File: config.mk
export PLATFORM = ihp-sg13g2
export DESIGN_NAME = vga_text_renderer_flat
export DESIGN_NICKNAME = d
export VERILOG_FILES = /design/src/rtl/vga_pkg.sv /design/src/rtl/vga_text_renderer_if.sv /design/src/rtl/vga_cursor_blink.sv /design/src/rtl/vga_text_renderer.sv /design/src/flat_wrapper.sv
export SDC_FILE = /design/constraint.sdc
export NUM_CORES = 1
export LEC_CHECK = 0
export BUFFER_PORTS_ARGS = -buffer_cell sg13g2_buf_4
export CAP_MARGIN = 0
export CORE_ASPECT_RATIO = 1.5
export CORE_UTILIZATION = 40
export CTS_BUF_LIST = sg13g2_buf_4 sg13g2_buf_8 sg13g2_buf_16
export CTS_CLUSTER_SIZE = 6
export DETAILED_ROUTE_END_ITERATION = 8
export PLACE_DENSITY = 0.69
export SETUP_SLACK_MARGIN = 0.15
export SLEW_MARGIN = 15
export SYNTH_ARGS = -nofsm -noshare
export SYNTH_HDL_FRONTEND = slang
export SYNTH_SLANG_ARGS = --single-unit
File: constraint.sdc
create_clock -name clk -period 1.4 [get_ports clk]
set_input_delay 0.42 -clock clk [delete_from_list [all_inputs] [get_ports clk]]
set_output_delay 0.42 -clock clk [all_outputs]
set_load 0.01 [all_outputs]
File: src/rtl/vga_pkg.sv
// Shared constants for the 80x30 text-mode pixel pipeline: geometry,
// CGA palette, character RAM field offsets and the cell address helper.
package vga_pkg;

   localparam int H_ACTIVE = 640;
   localparam int V_ACTIVE = 480;
   localparam int GLYPH_W  = 8;
   localparam int GLYPH_H  = 16;
   localparam int COLS     = 80;
   localparam int ROWS     = 30;

   localparam int CD_CODE_LSB = 0;
   localparam int CD_FG_LSB   = 8;
   localparam int CD_BG_LSB   = 12;

   // Entry 15 first: packed concatenation fills from the top index down.
   localparam logic [15:0][11:0] PALETTE = {
      12'hFFF, 12'hFF5, 12'hF5F, 12'hF55, 12'h5FF, 12'h5F5, 12'h55F, 12'h555,
      12'hAAA, 12'hA50, 12'hA0A, 12'hA00, 12'h0AA, 12'h0A0, 12'h00A, 12'h000
   };

   // row*80 + col built as (row<<6) + (row<<4) + col, avoiding a multiplier.
   function automatic logic [11:0] cell_addr(input logic [5:0] row, input logic [6:0] col);
      logic [11:0] r;
      r = {6'd0, row};
      return (r << 6) + (r << 4) + {5'd0, col};
   endfunction

endpackage

File: src/rtl/vga_text_renderer_if.sv
// Character RAM / font ROM read port used by the text renderer.
interface vga_text_renderer_if;
   logic [11:0] char_addr;
   logic [15:0] char_data;
   logic [11:0] font_addr;
   logic [7:0]  font_data;

   modport master (output char_addr, output font_addr, input char_data, input font_data);
   modport slave  (input char_addr, input font_addr, output char_data, output font_data);
endinterface

File: src/rtl/vga_cursor_blink.sv
// Counts vsync falling edges and toggles the cursor blink phase every
// BLINK_FRAMES frames.
module vga_cursor_blink #(
   parameter int BLINK_FRAMES = 30
) (
   input  logic clk,
   input  logic rst_n,
   input  logic vsync_in,
   output logic blink_on
);

   localparam int CW = (BLINK_FRAMES > 1) ? $clog2(BLINK_FRAMES) : 1;

   logic          vsync_d_r;
   logic [CW-1:0] frame_cnt_r;
   logic          phase_r;
   logic          fall_s;
   logic          wrap_s;

   // Falling-edge detect and wrap condition.
   always_comb begin
      fall_s = vsync_d_r & ~vsync_in;
      wrap_s = (frame_cnt_r == CW'(BLINK_FRAMES - 1));
   end

   // Frame counter and blink phase.
   always_ff @(posedge clk or negedge rst_n) begin
      if (!rst_n) begin
         vsync_d_r   <= 1'b1;
         frame_cnt_r <= '0;
         phase_r     <= 1'b0;
      end else begin
         vsync_d_r <= vsync_in;
         if (fall_s) begin
            if (wrap_s) begin
               frame_cnt_r <= '0;
               phase_r     <= ~phase_r;
            end else begin
               frame_cnt_r <= frame_cnt_r + 1'b1;
            end
         end
      end
   end

   assign blink_on = phase_r;

endmodule

File: src/rtl/vga_text_renderer.sv
// Three-cycle text-mode pixel pipeline: character fetch, glyph fetch,
// palette lookup, with syncs delayed to stay aligned with rgb.
module vga_text_renderer
   import vga_pkg::*;
#(
   parameter int BLINK_FRAMES = 30
) (
   input  logic                       clk,
   input  logic                       rst_n,
   input  logic                       hsync_in,
   input  logic                       vsync_in,
   input  logic [9:0]                 xpos,
   input  logic [9:0]                 ypos,
   vga_text_renderer_if.master        mem,
   input  logic [6:0]                 cursor_col,
   input  logic [4:0]                 cursor_row,
   input  logic                       cursor_en,
   output logic [11:0]                rgb,
   output logic                       hsync_out,
   output logic                       vsync_out
);

   logic        active0_s, hit0_s, blink_on_s, pix_s;
   logic [11:0] addr0_s;
   logic [3:0]  idx_s;

   logic [11:0] char_addr_r, font_addr_r, rgb_r;
   logic [2:0]  xcol0_r, xcol1_r;
   logic [3:0]  grow0_r, fg1_r, bg1_r;
   logic        act0_r, act1_r, hit0_r, hit1_r;
   logic        hs0_r, hs1_r, hs3_r, vs0_r, vs1_r, vs3_r;

   vga_cursor_blink #(.BLINK_FRAMES(BLINK_FRAMES)) u_blink (
      .clk      (clk),
      .rst_n    (rst_n),
      .vsync_in (vsync_in),
      .blink_on (blink_on_s)
   );

   // S0 decode: visibility, cell address and cursor hit.
   always_comb begin
      active0_s = (xpos < 10'(H_ACTIVE)) && (ypos < 10'(V_ACTIVE));
      addr0_s   = cell_addr(ypos[9:4], xpos[9:3]);
      hit0_s    = cursor_en && (xpos[9:3] == cursor_col) &&
                  (ypos[9:4] == {1'b0, cursor_row}) && (ypos[3:0] >= 4'd14);
   end

   // S2: glyph bit select, cursor inversion and colour index.
   always_comb begin
      pix_s = font_data_bit(mem.font_data, xcol1_r) ^ (hit1_r & blink_on_s);
      idx_s = pix_s ? fg1_r : bg1_r;
   end

   function automatic logic font_data_bit(input logic [7:0] row_bits, input logic [2:0] xcol);
      return row_bits[3'd7 - xcol];
   endfunction

   // Pipeline registers S0, S1 and the S3 output stage.
   always_ff @(posedge clk or negedge rst_n) begin
      if (!rst_n) begin
         char_addr_r <= 12'd0;
         xcol0_r     <= 3'd0;
         grow0_r     <= 4'd0;
         act0_r      <= 1'b0;
         hit0_r      <= 1'b0;
         hs0_r       <= 1'b1;
         vs0_r       <= 1'b1;
         font_addr_r <= 12'd0;
         fg1_r       <= 4'd0;
         bg1_r       <= 4'd0;
         xcol1_r     <= 3'd0;
         act1_r      <= 1'b0;
         hit1_r      <= 1'b0;
         hs1_r       <= 1'b1;
         vs1_r       <= 1'b1;
         rgb_r       <= 12'h000;
         hs3_r       <= 1'b1;
         vs3_r       <= 1'b1;
      end else begin
         char_addr_r <= addr0_s;
         xcol0_r     <= xpos[2:0];
         grow0_r     <= ypos[3:0];
         act0_r      <= active0_s;
         hit0_r      <= hit0_s;
         hs0_r       <= hsync_in;
         vs0_r       <= vsync_in;
         font_addr_r <= {mem.char_data[CD_CODE_LSB +: 8], grow0_r};
         fg1_r       <= mem.char_data[CD_FG_LSB +: 4];
         bg1_r       <= mem.char_data[CD_BG_LSB +: 4];
         xcol1_r     <= xcol0_r;
         act1_r      <= act0_r;
         hit1_r      <= hit0_r;
         hs1_r       <= hs0_r;
         vs1_r       <= vs0_r;
         rgb_r       <= act1_r ? PALETTE[idx_s] : 12'h000;
         hs3_r       <= hs1_r;
         vs3_r       <= vs1_r;
      end
   end

   assign mem.char_addr = char_addr_r;
   assign mem.font_addr = font_addr_r;
   assign rgb           = rgb_r;
   assign hsync_out     = hs3_r;
   assign vsync_out     = vs3_r;

endmodule

File: src/flat_wrapper.sv
// flat-port wrapper written by rule: the top's interface ports become plain ports
module vga_text_renderer_flat import vga_pkg::*;
#(
   parameter int BLINK_FRAMES = 30
)
  (clk, rst_n, hsync_in, vsync_in, xpos, ypos, cursor_col, cursor_row, cursor_en, rgb, hsync_out, vsync_out, mem_char_addr, mem_font_addr, mem_char_data, mem_font_data);
  vga_text_renderer_if mem_i ();
  input  logic clk;
  input  logic rst_n;
  input  logic hsync_in;
  input  logic vsync_in;
  input  logic [9:0] xpos;
  input  logic [9:0] ypos;
  input  logic [6:0] cursor_col;
  input  logic [4:0] cursor_row;
  input  logic cursor_en;
  output logic [11:0] rgb;
  output logic hsync_out;
  output logic vsync_out;
  output wire logic [$bits(mem_i.char_addr)-1:0] mem_char_addr;
  output wire logic [$bits(mem_i.font_addr)-1:0] mem_font_addr;
  input wire logic [$bits(mem_i.char_data)-1:0] mem_char_data;
  input wire logic [$bits(mem_i.font_data)-1:0] mem_font_data;
  assign mem_char_addr = mem_i.char_addr;
  assign mem_font_addr = mem_i.font_addr;
  assign mem_i.char_data = mem_char_data;
  assign mem_i.font_data = mem_font_data;
  vga_text_renderer #(.BLINK_FRAMES(BLINK_FRAMES)) u_core (.clk(clk), .rst_n(rst_n), .hsync_in(hsync_in), .vsync_in(vsync_in), .xpos(xpos), .ypos(ypos), .mem(mem_i), .cursor_col(cursor_col), .cursor_row(cursor_row), .cursor_en(cursor_en), .rgb(rgb), .hsync_out(hsync_out), .vsync_out(vsync_out));
endmodule
# Word level (Yosys, flattened, before mapping)
# Memories as Yosys holds them, arrays and structs flattened.
# Cells that the tools add are included.
[word_totals]
reg_bits = 70
romBits = 192
input_bits = 61
word_cells = 49
mem_count = 1
[classes]
n_addsub = 4
order_cmp = 5
n_eq_ne = 3
mux = 6
bitwise_logic = 5
n_reduce_logical = 5
[mem_list]
columns = ["name", "words", "width", "rd", "rd_ports_with_merged_regs", "wr", "line", "source"]
rows = [
  ["(name not given)", 16, 12, 1, 0, 0, "vga_text_renderer.sv:95", "rgb_r <= act1_r ? PALETTE[idx_s] : 12'h000;"],
]
[ops]
columns = ["cell", "n"]
rows = [
  ["12-bit two-way mux", 2],
  ["12-bit by 10-bit adder with 12-bit output", 1],
  ["12-bit by 7-bit adder with 12-bit output", 1],
  ["10-bit less-than comparator (second input constant)", 1],
  ["10-bit by 9-bit less-than comparator with 1-bit output (second input constant)", 1],
  ["7-bit == test", 1],
  ["6-bit by 5-bit == test with 1-bit output", 1],
  ["5-bit by 1-bit adder with 5-bit output (second input constant)", 1],
  ["5-bit == test (second input constant)", 1],
  ["4-bit by 5-bit less-than comparator with 1-bit output (second input constant)", 1],
  ["5-bit two-way mux", 1],
  ["4-bit >= comparator (second input constant)", 1],
  ["1-bit logical AND", 4],
  ["3-bit by 4-bit less-than comparator with 1-bit output (second input constant)", 1],
  ["4-bit two-way mux", 1],
  ["1-bit binary-select mux with 3-bit select", 1],
  ["3-bit subtractor (first input constant)", 1],
  ["1-bit AND", 2],
  ["1-bit inverter", 2],
  ["2-bit AND reduction", 1],
  ["1-bit two-way mux", 1],
  ["1-bit XOR", 1],
]

# Logic depth before layout (Yosys ltp)
# Gate-level depths: netlist of the first run.
[depth]
word_depth = 8
mapped_depth = 7
ltp_nobuf = 6

# Modules after synthesis
# Synthesis of the first run repeated with hierarchy kept, for this count alone.
[hier_totals]
hier_cells = 236
hier_area_um2 = 5152.9
[modules_own_cells]
columns = ["mod", "n_inst", "cells_each", "area_each_um2", "seq_area_each_um2"]
rows = [
  ["vga_text_renderer", 1, 205, 4523.3, 2792.4],
  ["vga_cursor_blink", 1, 31, 629.6, 342.9],
]

# Least setup slack after synthesis of the first run
# No wires, ideal clock.
[synth_path]
kind = "input port to flip-flop"
from = "in xpos[7]"
to = "reg u_core.char_addr_r[9] (netlist: u_core.mem.char_addr[9])"
setup_time_ns = 0.129
t_arrival_ns = 1.245
path_slack_ns = 0.026
stages = 7
path_buffers = 1
path_cell_list = "buf_8 o21ai_1 nand3_1 a21oi_1 nand2_1 a221oi_1 xnor2_1"
[synth_between]
elab_chain_len = 1
[synth_rtl]
columns = ["element", "line", "source"]
rows = [
  ["start, declared", "flat_wrapper.sv:12", "input logic [9:0] xpos;"],
  ["12-bit by 7-bit adder with 12-bit output", "vga_pkg.sv:26", "return (r << 6) + (r << 4) + {5'd0, col};"],
  ["named net u_core.addr0_s[9]", "vga_text_renderer.sv:24", "logic [11:0] addr0_s;"],
  ["end signal, assigned", "vga_text_renderer.sv:80", "char_addr_r <= addr0_s;"],
  ["end, declared", "vga_text_renderer.sv:27", "logic [11:0] char_addr_r, font_addr_r, rgb_r;"],
]
# The timed path passes the listed nets, and every way through them passes these cells.
# A chain may end at the register's enable or synchronous reset.

==> results of run 1 <==
flip-flops by register name, indices dropped and copies added (netlist names), 4 cells and up:
| name | cells |
|---|---|
| u_core.bg1_r | 4 |
| u_core.fg1_r | 4 |
| u_core.grow0_r | 4 |
| u_core.mem.char_addr | 12 |
| u_core.mem.font_addr | 12 |
| u_core.rgb | 5 |
| u_core.u_blink.frame_cnt_r | 5 |
power by group through the flow:
| stage | Combinational, W | Clock [W] | Sequential, W |
|---|---|---|---|
| finish | 0.000499 | 0.00237 | 0.00268 |
| global route | 0.000548 | 0.00249 | 0.00270 |
| CTS | 0.000500 | 0.00242 | 0.00268 |
| detailed placement | 0.000499 | 0 | 0.00270 |
| global placement | 0.000487 | 0 | 0.00270 |
| floorplan | 0.000208 | 0 | 0.00270 |
metal layers:
| metal | GRT usage, % | up-vias |
|---|---|---|
| Metal5 | 0 | - |
| Metal1 | - | 1103 |
| Metal4 | 0.0908 | 0 |
| Metal2 | 20.1 | 937 |
| Metal3 | 8.48 | 55 |
timing repair:
| item | 4_1_cts | 5_1_grt |
|---|---|---|
| endpoints found under the setup margin | 0 | 7 |
| gates resized for setup | 0 | 3 |
| setup buffers | 0 | 2 |
final cells by class:
| type | count | area [µm²] |
|---|---|---|
| Sequential cell | 63 | 3090 |
| Inverter | 12 | 65.3 |
| Timing Repair Buffer | 128 | 1670 |
| Fill cell | 589 | 4700 |
| Clock inverter | 1 | 5.44 |
| Clock buffer | 17 | 740 |
| Multi-Input combinational cell | 143 | 1530 |
layout by cell type, fill, tap and decap left out, types with 3 or more instances in the layout:
| master | synthesis | layout |
|---|---|---|
| o21ai_1 | 21 | 21 |
| nand2_1 | 18 | 18 |
| dfrbpq_1 | 63 | 61 |
| a21oi_1 | 11 | 11 |
| inv_1 | 12 | 13 |
| nor2_1 | 13 | 13 |
| xnor2_1 | 13 | 13 |
| nand3_1 | 11 | 11 |
| nor4_1 | 3 | 3 |
| a221oi_1 | 6 | 6 |
| buf_4 | 2 | 100 |
| buf_16 | 0 | 16 |
| buf_2 | 0 | 5 |
| nor2b_1 | 5 | 5 |
| buf_1 | 12 | 23 |
| nand2b_1 | 5 | 5 |
| xor2_1 | 14 | 14 |
| nor3_1 | 5 | 5 |
| nand4_1 | 4 | 4 |
path summary, 6_finish.rpt:
kind                                                        endpoint  cells past startpoint  slack, ns
setup reg to reg                             u_core.rgb[9]$_DFF_PN0_                      6       0.26
min in group asynchronous  u_core.u_blink.frame_cnt_r[1]$_DFFE_PN0P_                      1       0.18
setup / recovery                                              rgb[2]                      1       0.23
hold / removal                     u_core.mem.font_addr[8]$_DFF_PN0_                      1       0.05
hold reg to reg                    u_core.mem.font_addr[1]$_DFF_PN0_                      0       0.19
max in group asynchronous                u_core.grow0_r[1]$_DFF_PN0_                      3       0.86
cell families after synthesis:
family                 count (synthesis)  share of synthesized area, %
buffers and inverters                 28                          4.72
flip-flops                            63                          63.7
AND/OR/NAND/NOR                       71                          12.7
AO/OA/AOI/OAI                         41                          8.53
XOR/XNOR                              27                          8.08
multiplexers                           4                          2.32
per-stage QoR:
stage	utilization [%]	worst slack [ns]	total power, W
floorplan	-	0.0611	0.00291
global placement	53.7	0.0165	0.00319
detailed placement	53.7	0.00169	0.00320
CTS	60.0	0.171	0.00560
global route	60.2	0.177	0.00574
finish	60.2	0.229	0.00555
==> impl_metrics.toml, run 1 <==
[sta]
fanout_violations = 1
rsz0062_at_grt = "no"
finalCritPeriodShare_pct = 83.7
maxSlewViolCount = 0
skew_ns = 0.00474
period_minus_slack_ns = 1.17
fin_hold_ws_ns = 0.0542
relSlewSlack_pct = 87.1
finalHoldViolCount = 0
setup_viol_count_final = 0
fin_tns_setup_ns = 0
fmax_mhz = 854
tightestPinTransition_ns = 0.324

[final_layout]
drive_gt1_share_pct = 34.6
layout.nets = 426
stdcell_count = 364
postLayoutCellArea_um2 = 7110
antenna_cells = 0
area_delta_synth_final_pct = 46.6

[global_routing]
grt_pass1_wl_um = 15000
grt_antenna_before_repair = 0
grt_max_degree = 17
overflow = 0
grt.total_usage_pct = 6.76
grt_pass1_vias = 2134

[power]
irDropWorstVdd_uv = 10300
p_per_area_nw_per_um2 = 781
power_frac_comb_pct = 9.0
p_sw_w = 0.000919
switching_share_pct = 16.6
p_leak_nw = 361
clkPwrFrac_pct = 42.6
share_seq_of_total_power_pct = 48.4
p_int_w = 0.00463

[setup_path]
path_delay_family = "flip-flops"
crit_buf_inv = 1
r2r-start = "u_core.xcol1_r[0]$_DFF_PN0_"
critical_path_class = "reg -> out"
critical_path_arrival_ns = 0.75
slowest_delay_ns = 0.20
path_cells = "buf_4"
cp_max_fo = 4
cp_data_required_time_ns = 0.98
cp-end-kind = "output pin"
cp-startpoint = "u_core.rgb[10]$_DFF_PN0_"
slowest_stage = "dfrbpq_2"
critPathLaunchType = "flip-flop"

[route]
drc = 0
vias = 2095
wl_um = 9820
antenna_left = 0
wl_metal2_um = 5990
firstDrtPassIters = 4
metal3_length_um = 3540
drt_iter0_drc = 166
post_drt_wl_per_cell_um = 27.0
highest_layer = "Metal4"
vias_per_cell = 5.76
wl_metal4_um = 291

[min_path]
hp-class = "in -> reg"
hold_start = "mem_char_data[4]"

[clocking]
root_buffer = "buf_4"
cts_hold_buf = 0
ctsHtreeMaxLevel = 4
clk_pin_slew_ns = 0.03
clock_sinks = 63
clockBufferDepth = 2
cts_made_buffers = 17
cts_tree = "built"
insertion_delay_ns = 0.45

[place]
gp_congestion = 0.521
io_buffers = 98
dpl.hpwl_um = 7950
dp_cells = 344
dpl_cell_area_um2 = 6340

[floorplan]
die_x_um = 125
die-area_um2 = 21200
initial_utilization_pct = 41.0
num_io_pins = 99
taps = 0
core_area_um2 = 11800
rows = 35
die_h_um = 170

[synth]
yosysTopAreaCell = "dfrbpq_1"
yosysMostFrequentCell = "dfrbpq_1"
synthesis.nets = 295
syn_inst = 234
yosysWarnings = 1
synthesis.area_um2 = 4850
synth_cell_type_count = 28
synth_area_per_cell_um2 = 20.7
yosys_register_bits = 63
netlist.area_leader.share_pct = 63.7
ys.flop_type = "dfrbpq_1"
ys_top_cells_by_count = "63 x dfrbpq_1, 21 x o21ai_1, 18 x nand2_1"
yosys-top-cells-area = "dfrbpq_1 64%, xor2_1 4.2%, o21ai_1 3.9%"
yosysSeqAreaShare_pct = 63.7

[outcome]
violations = "fanout limit"
status = "finished with violations"

[job]
maxCapViolations = 0
Power figures use the tool's default switching activity.
==> run 2: changes to the inputs <==
Clock period 1.4 ns to 1.07 ns, I/O delays scaled along.
==> impl_metrics.toml, run 2 (same netlist as run 1, synthesis figures left out) <==
[place]
io_buffers = 98
dp_cells = 370
gp_congestion = 0.546
place_ws_ns = -0.312
dpl.hpwl_um = 7990

[setup_path]
path_delay_family = "multiplexers"
critPathLaunchType = "flip-flop"
slowest_delay_ns = 0.23
critical_path_class = "reg -> reg"
reg2reg_to = "u_core.rgb[3]$_DFF_PN0_"
path_cells = "mux4_1 > mux2_1 > xnor2_1 > buf_2 > buf_1 > nand3_1 > o21ai_1"
cp-startpoint = "u_core.xcol1_r[0]$_DFF_PN0_"
critical_path_arrival_ns = 1.43
r2r_setup_slack_ns = -0.04
slowest_stage = "mux4_1"
r2r_cells = 7
crit_buf_inv = 2
crit_end = "u_core.rgb[3]$_DFF_PN0_"
cp-end-kind = "flip-flop"
cp_data_required_time_ns = 1.39
cp_max_fo = 7
cp.depth = 7
r2r-start = "u_core.xcol1_r[0]$_DFF_PN0_"

[clocking]
cts_made_buffers = 17
clock_sinks = 63
insertion_delay_ns = 0.45
cts_tree = "built"
clockBufferDepth = 2
clk_pin_slew_ns = 0.03
root_buffer = "buf_4"
ctsHtreeMaxLevel = 4

[sta]
tightestPinTransition_ns = 0.323
period_minus_slack_ns = 1.11
skew_ns = 0.00310
setup_viol_count_final = 9
fmax_mhz = 903
relSlewSlack_pct = 87.1
rsz0062_at_grt = "yes"
fin_ws_ns = -0.0369
maxSlewViolCount = 0
fin_hold_ws_ns = 0.0437
finalCritPeriodShare_pct = 103
finalHoldViolCount = 0
fanout_violations = 1

[route]
vias = 2256
drt_iter0_drc = 197
drc = 0
vias_per_cell = 5.33
post_drt_wl_per_cell_um = 25.2
wl_metal2_um = 6690
wl_um = 10700
antenna_left = 0
firstDrtPassIters = 4
wl_metal4_um = 226
metal3_length_um = 3740

[final_layout]
antenna_cells = 0
n_fill_cell = 457
post-route-util_pct = 70.0
final_common_cell = "buf_4"
multi_input_area_um2 = 1580
area_delta_synth_final_pct = 70.6
layout.nets = 485
final_cell_mix = "62 x buf_4, 47 x buf_1, 42 x dfrbpq_1"
stdcell_count = 423
drive_gt1_share_pct = 38.1
seqCellArea_um2 = 3120

[global_routing]
grt_antenna_before_repair = 0
grt_pass1_vias = 2323
grt_max_degree = 17
grt_pass1_wl_um = 16400
grt.total_usage_pct = 7.31
overflow = 0

[floorplan]
taps = 0
die_h_um = 170
die_x_um = 125
rows = 35
die-area_um2 = 21200
core_area_um2 = 11800
initial_utilization_pct = 41.0
num_io_pins = 99

[power]
power_w = 0.00752
p_leak_nw = 329
irDropWorstVdd_uv = 10100
p_per_area_nw_per_um2 = 909

[min_path]
hp-class = "in -> reg"
hold_start = "cursor_en"
holdPathStages = 3

[outcome]
status = "finished with violations"
violations = "fanout limit, setup timing"

[job]
maxCapViolations = 0
[run 2: layer usage]
layer	share of wire (%)	track usage [%]	vias up
Metal1	-	-	1218
Metal2	63	22.0	991
Metal3	35	8.99	47
Metal4	2.1	0	0
Metal5	0	0	-
[run 2: worst min path at each step]
stage                                         to  slack [ns]
2_1_floorplan            u_core.act1_r$_DFF_PN0_        0.18
3_3_place_gp          u_core.hsync_out$_DFF_PN1_        0.18
3_5_place_dp   u_core.mem.font_addr[1]$_DFF_PN0_        0.18
4_1_cts                  u_core.hit0_r$_DFF_PN0_        0.02
5_1_grt                  u_core.hit0_r$_DFF_PN0_        0.02
6_report                 u_core.hit0_r$_DFF_PN0_        0.04
[run 2: area by class of cell]
| class | instances | area share [%] |
|---|---|---|
| clock buffer | 17 | 8.95 |
| clock inverter | 1 | 0.0658 |
| inverter | 12 | 0.834 |
| multi-input combinational | 143 | 19.1 |
| sequential | 63 | 37.8 |
| timing repair buffer | 187 | 33.3 |
[run 2: through the flow]
| stage | area, µm² | TNS [ns] |
|---|---|---|
| floorplan | 5030 | -0.827 |
| global placement | 6580 | -1.77 |
| detailed placement | 6580 | -1.90 |
| CTS | 8130 | -0.205 |
| global route | 8270 | -1.14 |
| finish | 8270 | -0.236 |
[run 2: worst register-to-register path: cells and delay by family, from the launching register on]
kind / cells / stage delay [ns]
mux: 2 / 0.35
flops: 1 / 0.21
buf+inv: 2 / 0.20
simple gates: 1 / 0.09
xor+xnor: 1 / 0.07
compound gates: 1 / 0.06
[run 2: repair_timing]
item | 4_1_cts | 5_1_grt
setup buffers | 1 | 5
pin swaps | 3 | 8
endpoints found under the setup margin | 43 | 47
hold buffers | 29 | 0
resized for setup | 45 | 21
endpoints found under the hold margin | 29 | 0
[run 2: power breakdown]
group	total (W)	internal, W	switching (W)
Clock	0.00309	0.00228	0.000811
Combinational	0.000879	0.000560	0.000319
Sequential	0.00355	0.00343	0.000122
Total	0.00752	0.00627	0.00125
==> run 3: changes to the inputs <==
Settings changed: GPL_TIMING_DRIVEN from default to 1, SKIP_CTS_REPAIR_TIMING from default to 1.
==> impl_metrics.toml, run 3 (same netlist as run 1, synthesis figures left out) <==
[outcome]
status = "finished with violations"
violations = "fanout limit, setup timing"

[final_layout]
final_cell_mix = "70 x buf_4, 46 x buf_1, 42 x dfrbpq_1"
area_delta_synth_final_pct = 68.8
final_common_cell = "buf_4"
layout.nets = 484
n_fill_cell = 481
drive_gt1_share_pct = 37.9
antenna_cells = 0
postLayoutCellArea_um2 = 8180
stdcell_count = 422

[setup_path]
crit_top_cell = "mux2_1"
cp_data_required_time_ns = 1.40
slowest_stage = "mux4_1"
critical_path_arrival_ns = 1.43
critPathLaunchType = "flip-flop"
cp_max_fo = 7
critical_path_class = "reg -> reg"
path_cells = "mux4_1 > mux2_1 > xnor2_1 > buf_2 > mux2_1 > nor2b_1"
cp-end-kind = "flip-flop"
slowest_delay_ns = 0.23

[sta]
tightestPinTransition_ns = 0.325
finalHoldViolCount = 0
relSlewSlack_pct = 87.0
period_minus_slack_ns = 1.10
maxSlewViolCount = 0
fin_hold_ws_ns = 0.0410
rsz0062_at_grt = "yes"
skew_ns = 0.00811
setup_viol_count_final = 7
finalCritPeriodShare_pct = 103
fanout_violations = 1
fin_tns_setup_ns = -0.0768
fin_ws_ns = -0.0280
fmax_mhz = 911

[floorplan]
taps = 0
rows = 35
num_io_pins = 99
die_h_um = 170
initial_utilization_pct = 41.0
core_area_um2 = 11800
die_x_um = 125
die-area_um2 = 21200

[power]
power_w = 0.00749
irDropWorstVdd_uv = 10100
p_leak_nw = 328
p_per_area_nw_per_um2 = 916

[place]
dp_cells = 370
dpl.hpwl_um = 7990
io_buffers = 98
dpl_cell_area_um2 = 6580
gp_congestion = 0.546

[clocking]
ctsHtreeMaxLevel = 4
insertion_delay_ns = 0.45
clock_sinks = 63
clk_pin_slew_ns = 0.03
cts_made_buffers = 17
root_buffer = "buf_4"
cts_tree = "built"
clockBufferDepth = 2

[route]
vias = 2272
antenna_left = 0
post_drt_wl_per_cell_um = 25.1
firstDrtPassIters = 4
drt_iter0_drc = 196
wl_um = 10600
drc = 0
vias_per_cell = 5.38

[min_path]
hp-class = "in -> reg"

[global_routing]
grt_max_degree = 17
grt.total_usage_pct = 6.77
grt_antenna_before_repair = 0
overflow = 0
grt_pass1_vias = 2143
grt_pass1_wl_um = 15000

[job]
maxCapViolations = 0
run 3: critical path: cells and delay by family (launching register included):
| family | cells | cell delay (ns) |
|---|---|---|
| multiplexers | 3 | 0.52 |
| flip-flops | 1 | 0.21 |
| XOR/XNOR | 1 | 0.07 |
| buffers and inverters | 1 | 0.12 |
| AND/OR/NAND/NOR | 1 | 0.05 |
run 3: worst paths after layout:
check,slack [ns],depth (start not counted),from,to
max,-0.03,6,u_core.xcol1_r[0]$_DFF_PN0_,u_core.rgb[6]$_DFF_PN0_
min in group asynchronous,0.08,1,rst_n,u_core.mem.font_addr[4]$_DFF_PN0_
min reg2reg,0.19,0,u_core.hs1_r$_DFF_PN1_,u_core.hsync_out$_DFF_PN1_
max in group asynchronous,0.69,3,rst_n,u_core.mem.char_addr[0]$_DFF_PN0_
max reg2reg,-0.03,6,u_core.xcol1_r[0]$_DFF_PN0_,u_core.rgb[6]$_DFF_PN0_
min,0.04,3,cursor_en,u_core.hit0_r$_DFF_PN0_
run 3: cell type report:
| type | count | area [µm²] | area share, % |
|---|---|---|---|
| Inverter | 12 | 68.9 | 0.843 |
| Clock buffer | 17 | 740 | 9.05 |
| Clock inverter | 1 | 5.44 | 0.0665 |
| Multi-Input combinational cell | 143 | 1570 | 19.1 |
| Sequential cell | 63 | 3120 | 38.2 |
| Timing Repair Buffer | 186 | 2680 | 32.7 |
run 3: per-stage QoR:
| step | setup slack (ns) | utilization, % |
|---|---|---|
| after global placement | -0.294 | 55.7 |
| after global routing | -0.0865 | 69.3 |
| after CTS | -0.0786 | 62.0 |
| final | -0.0280 | 69.3 |
| after floorplan | -0.170 | - |
| after detailed placement | -0.312 | 55.7 |
run 3: layer usage:
metal   track usage, %  vias up  routed length, µm
Metal1               -     1218                  -
Metal2            20.2     1008               6530
Metal3            8.41       46               3720
Metal4           0.136        0                329
Metal5               0        -                  0
run 3: report_power, final:
part | internal (W) | switching (W) | total, W
combinational | 0.000541 | 0.000314 | 0.000855
clock | 0.00228 | 0.000806 | 0.00309
sequential | 0.00343 | 0.000118 | 0.00355
total | 0.00625 | 0.00124 | 0.00749
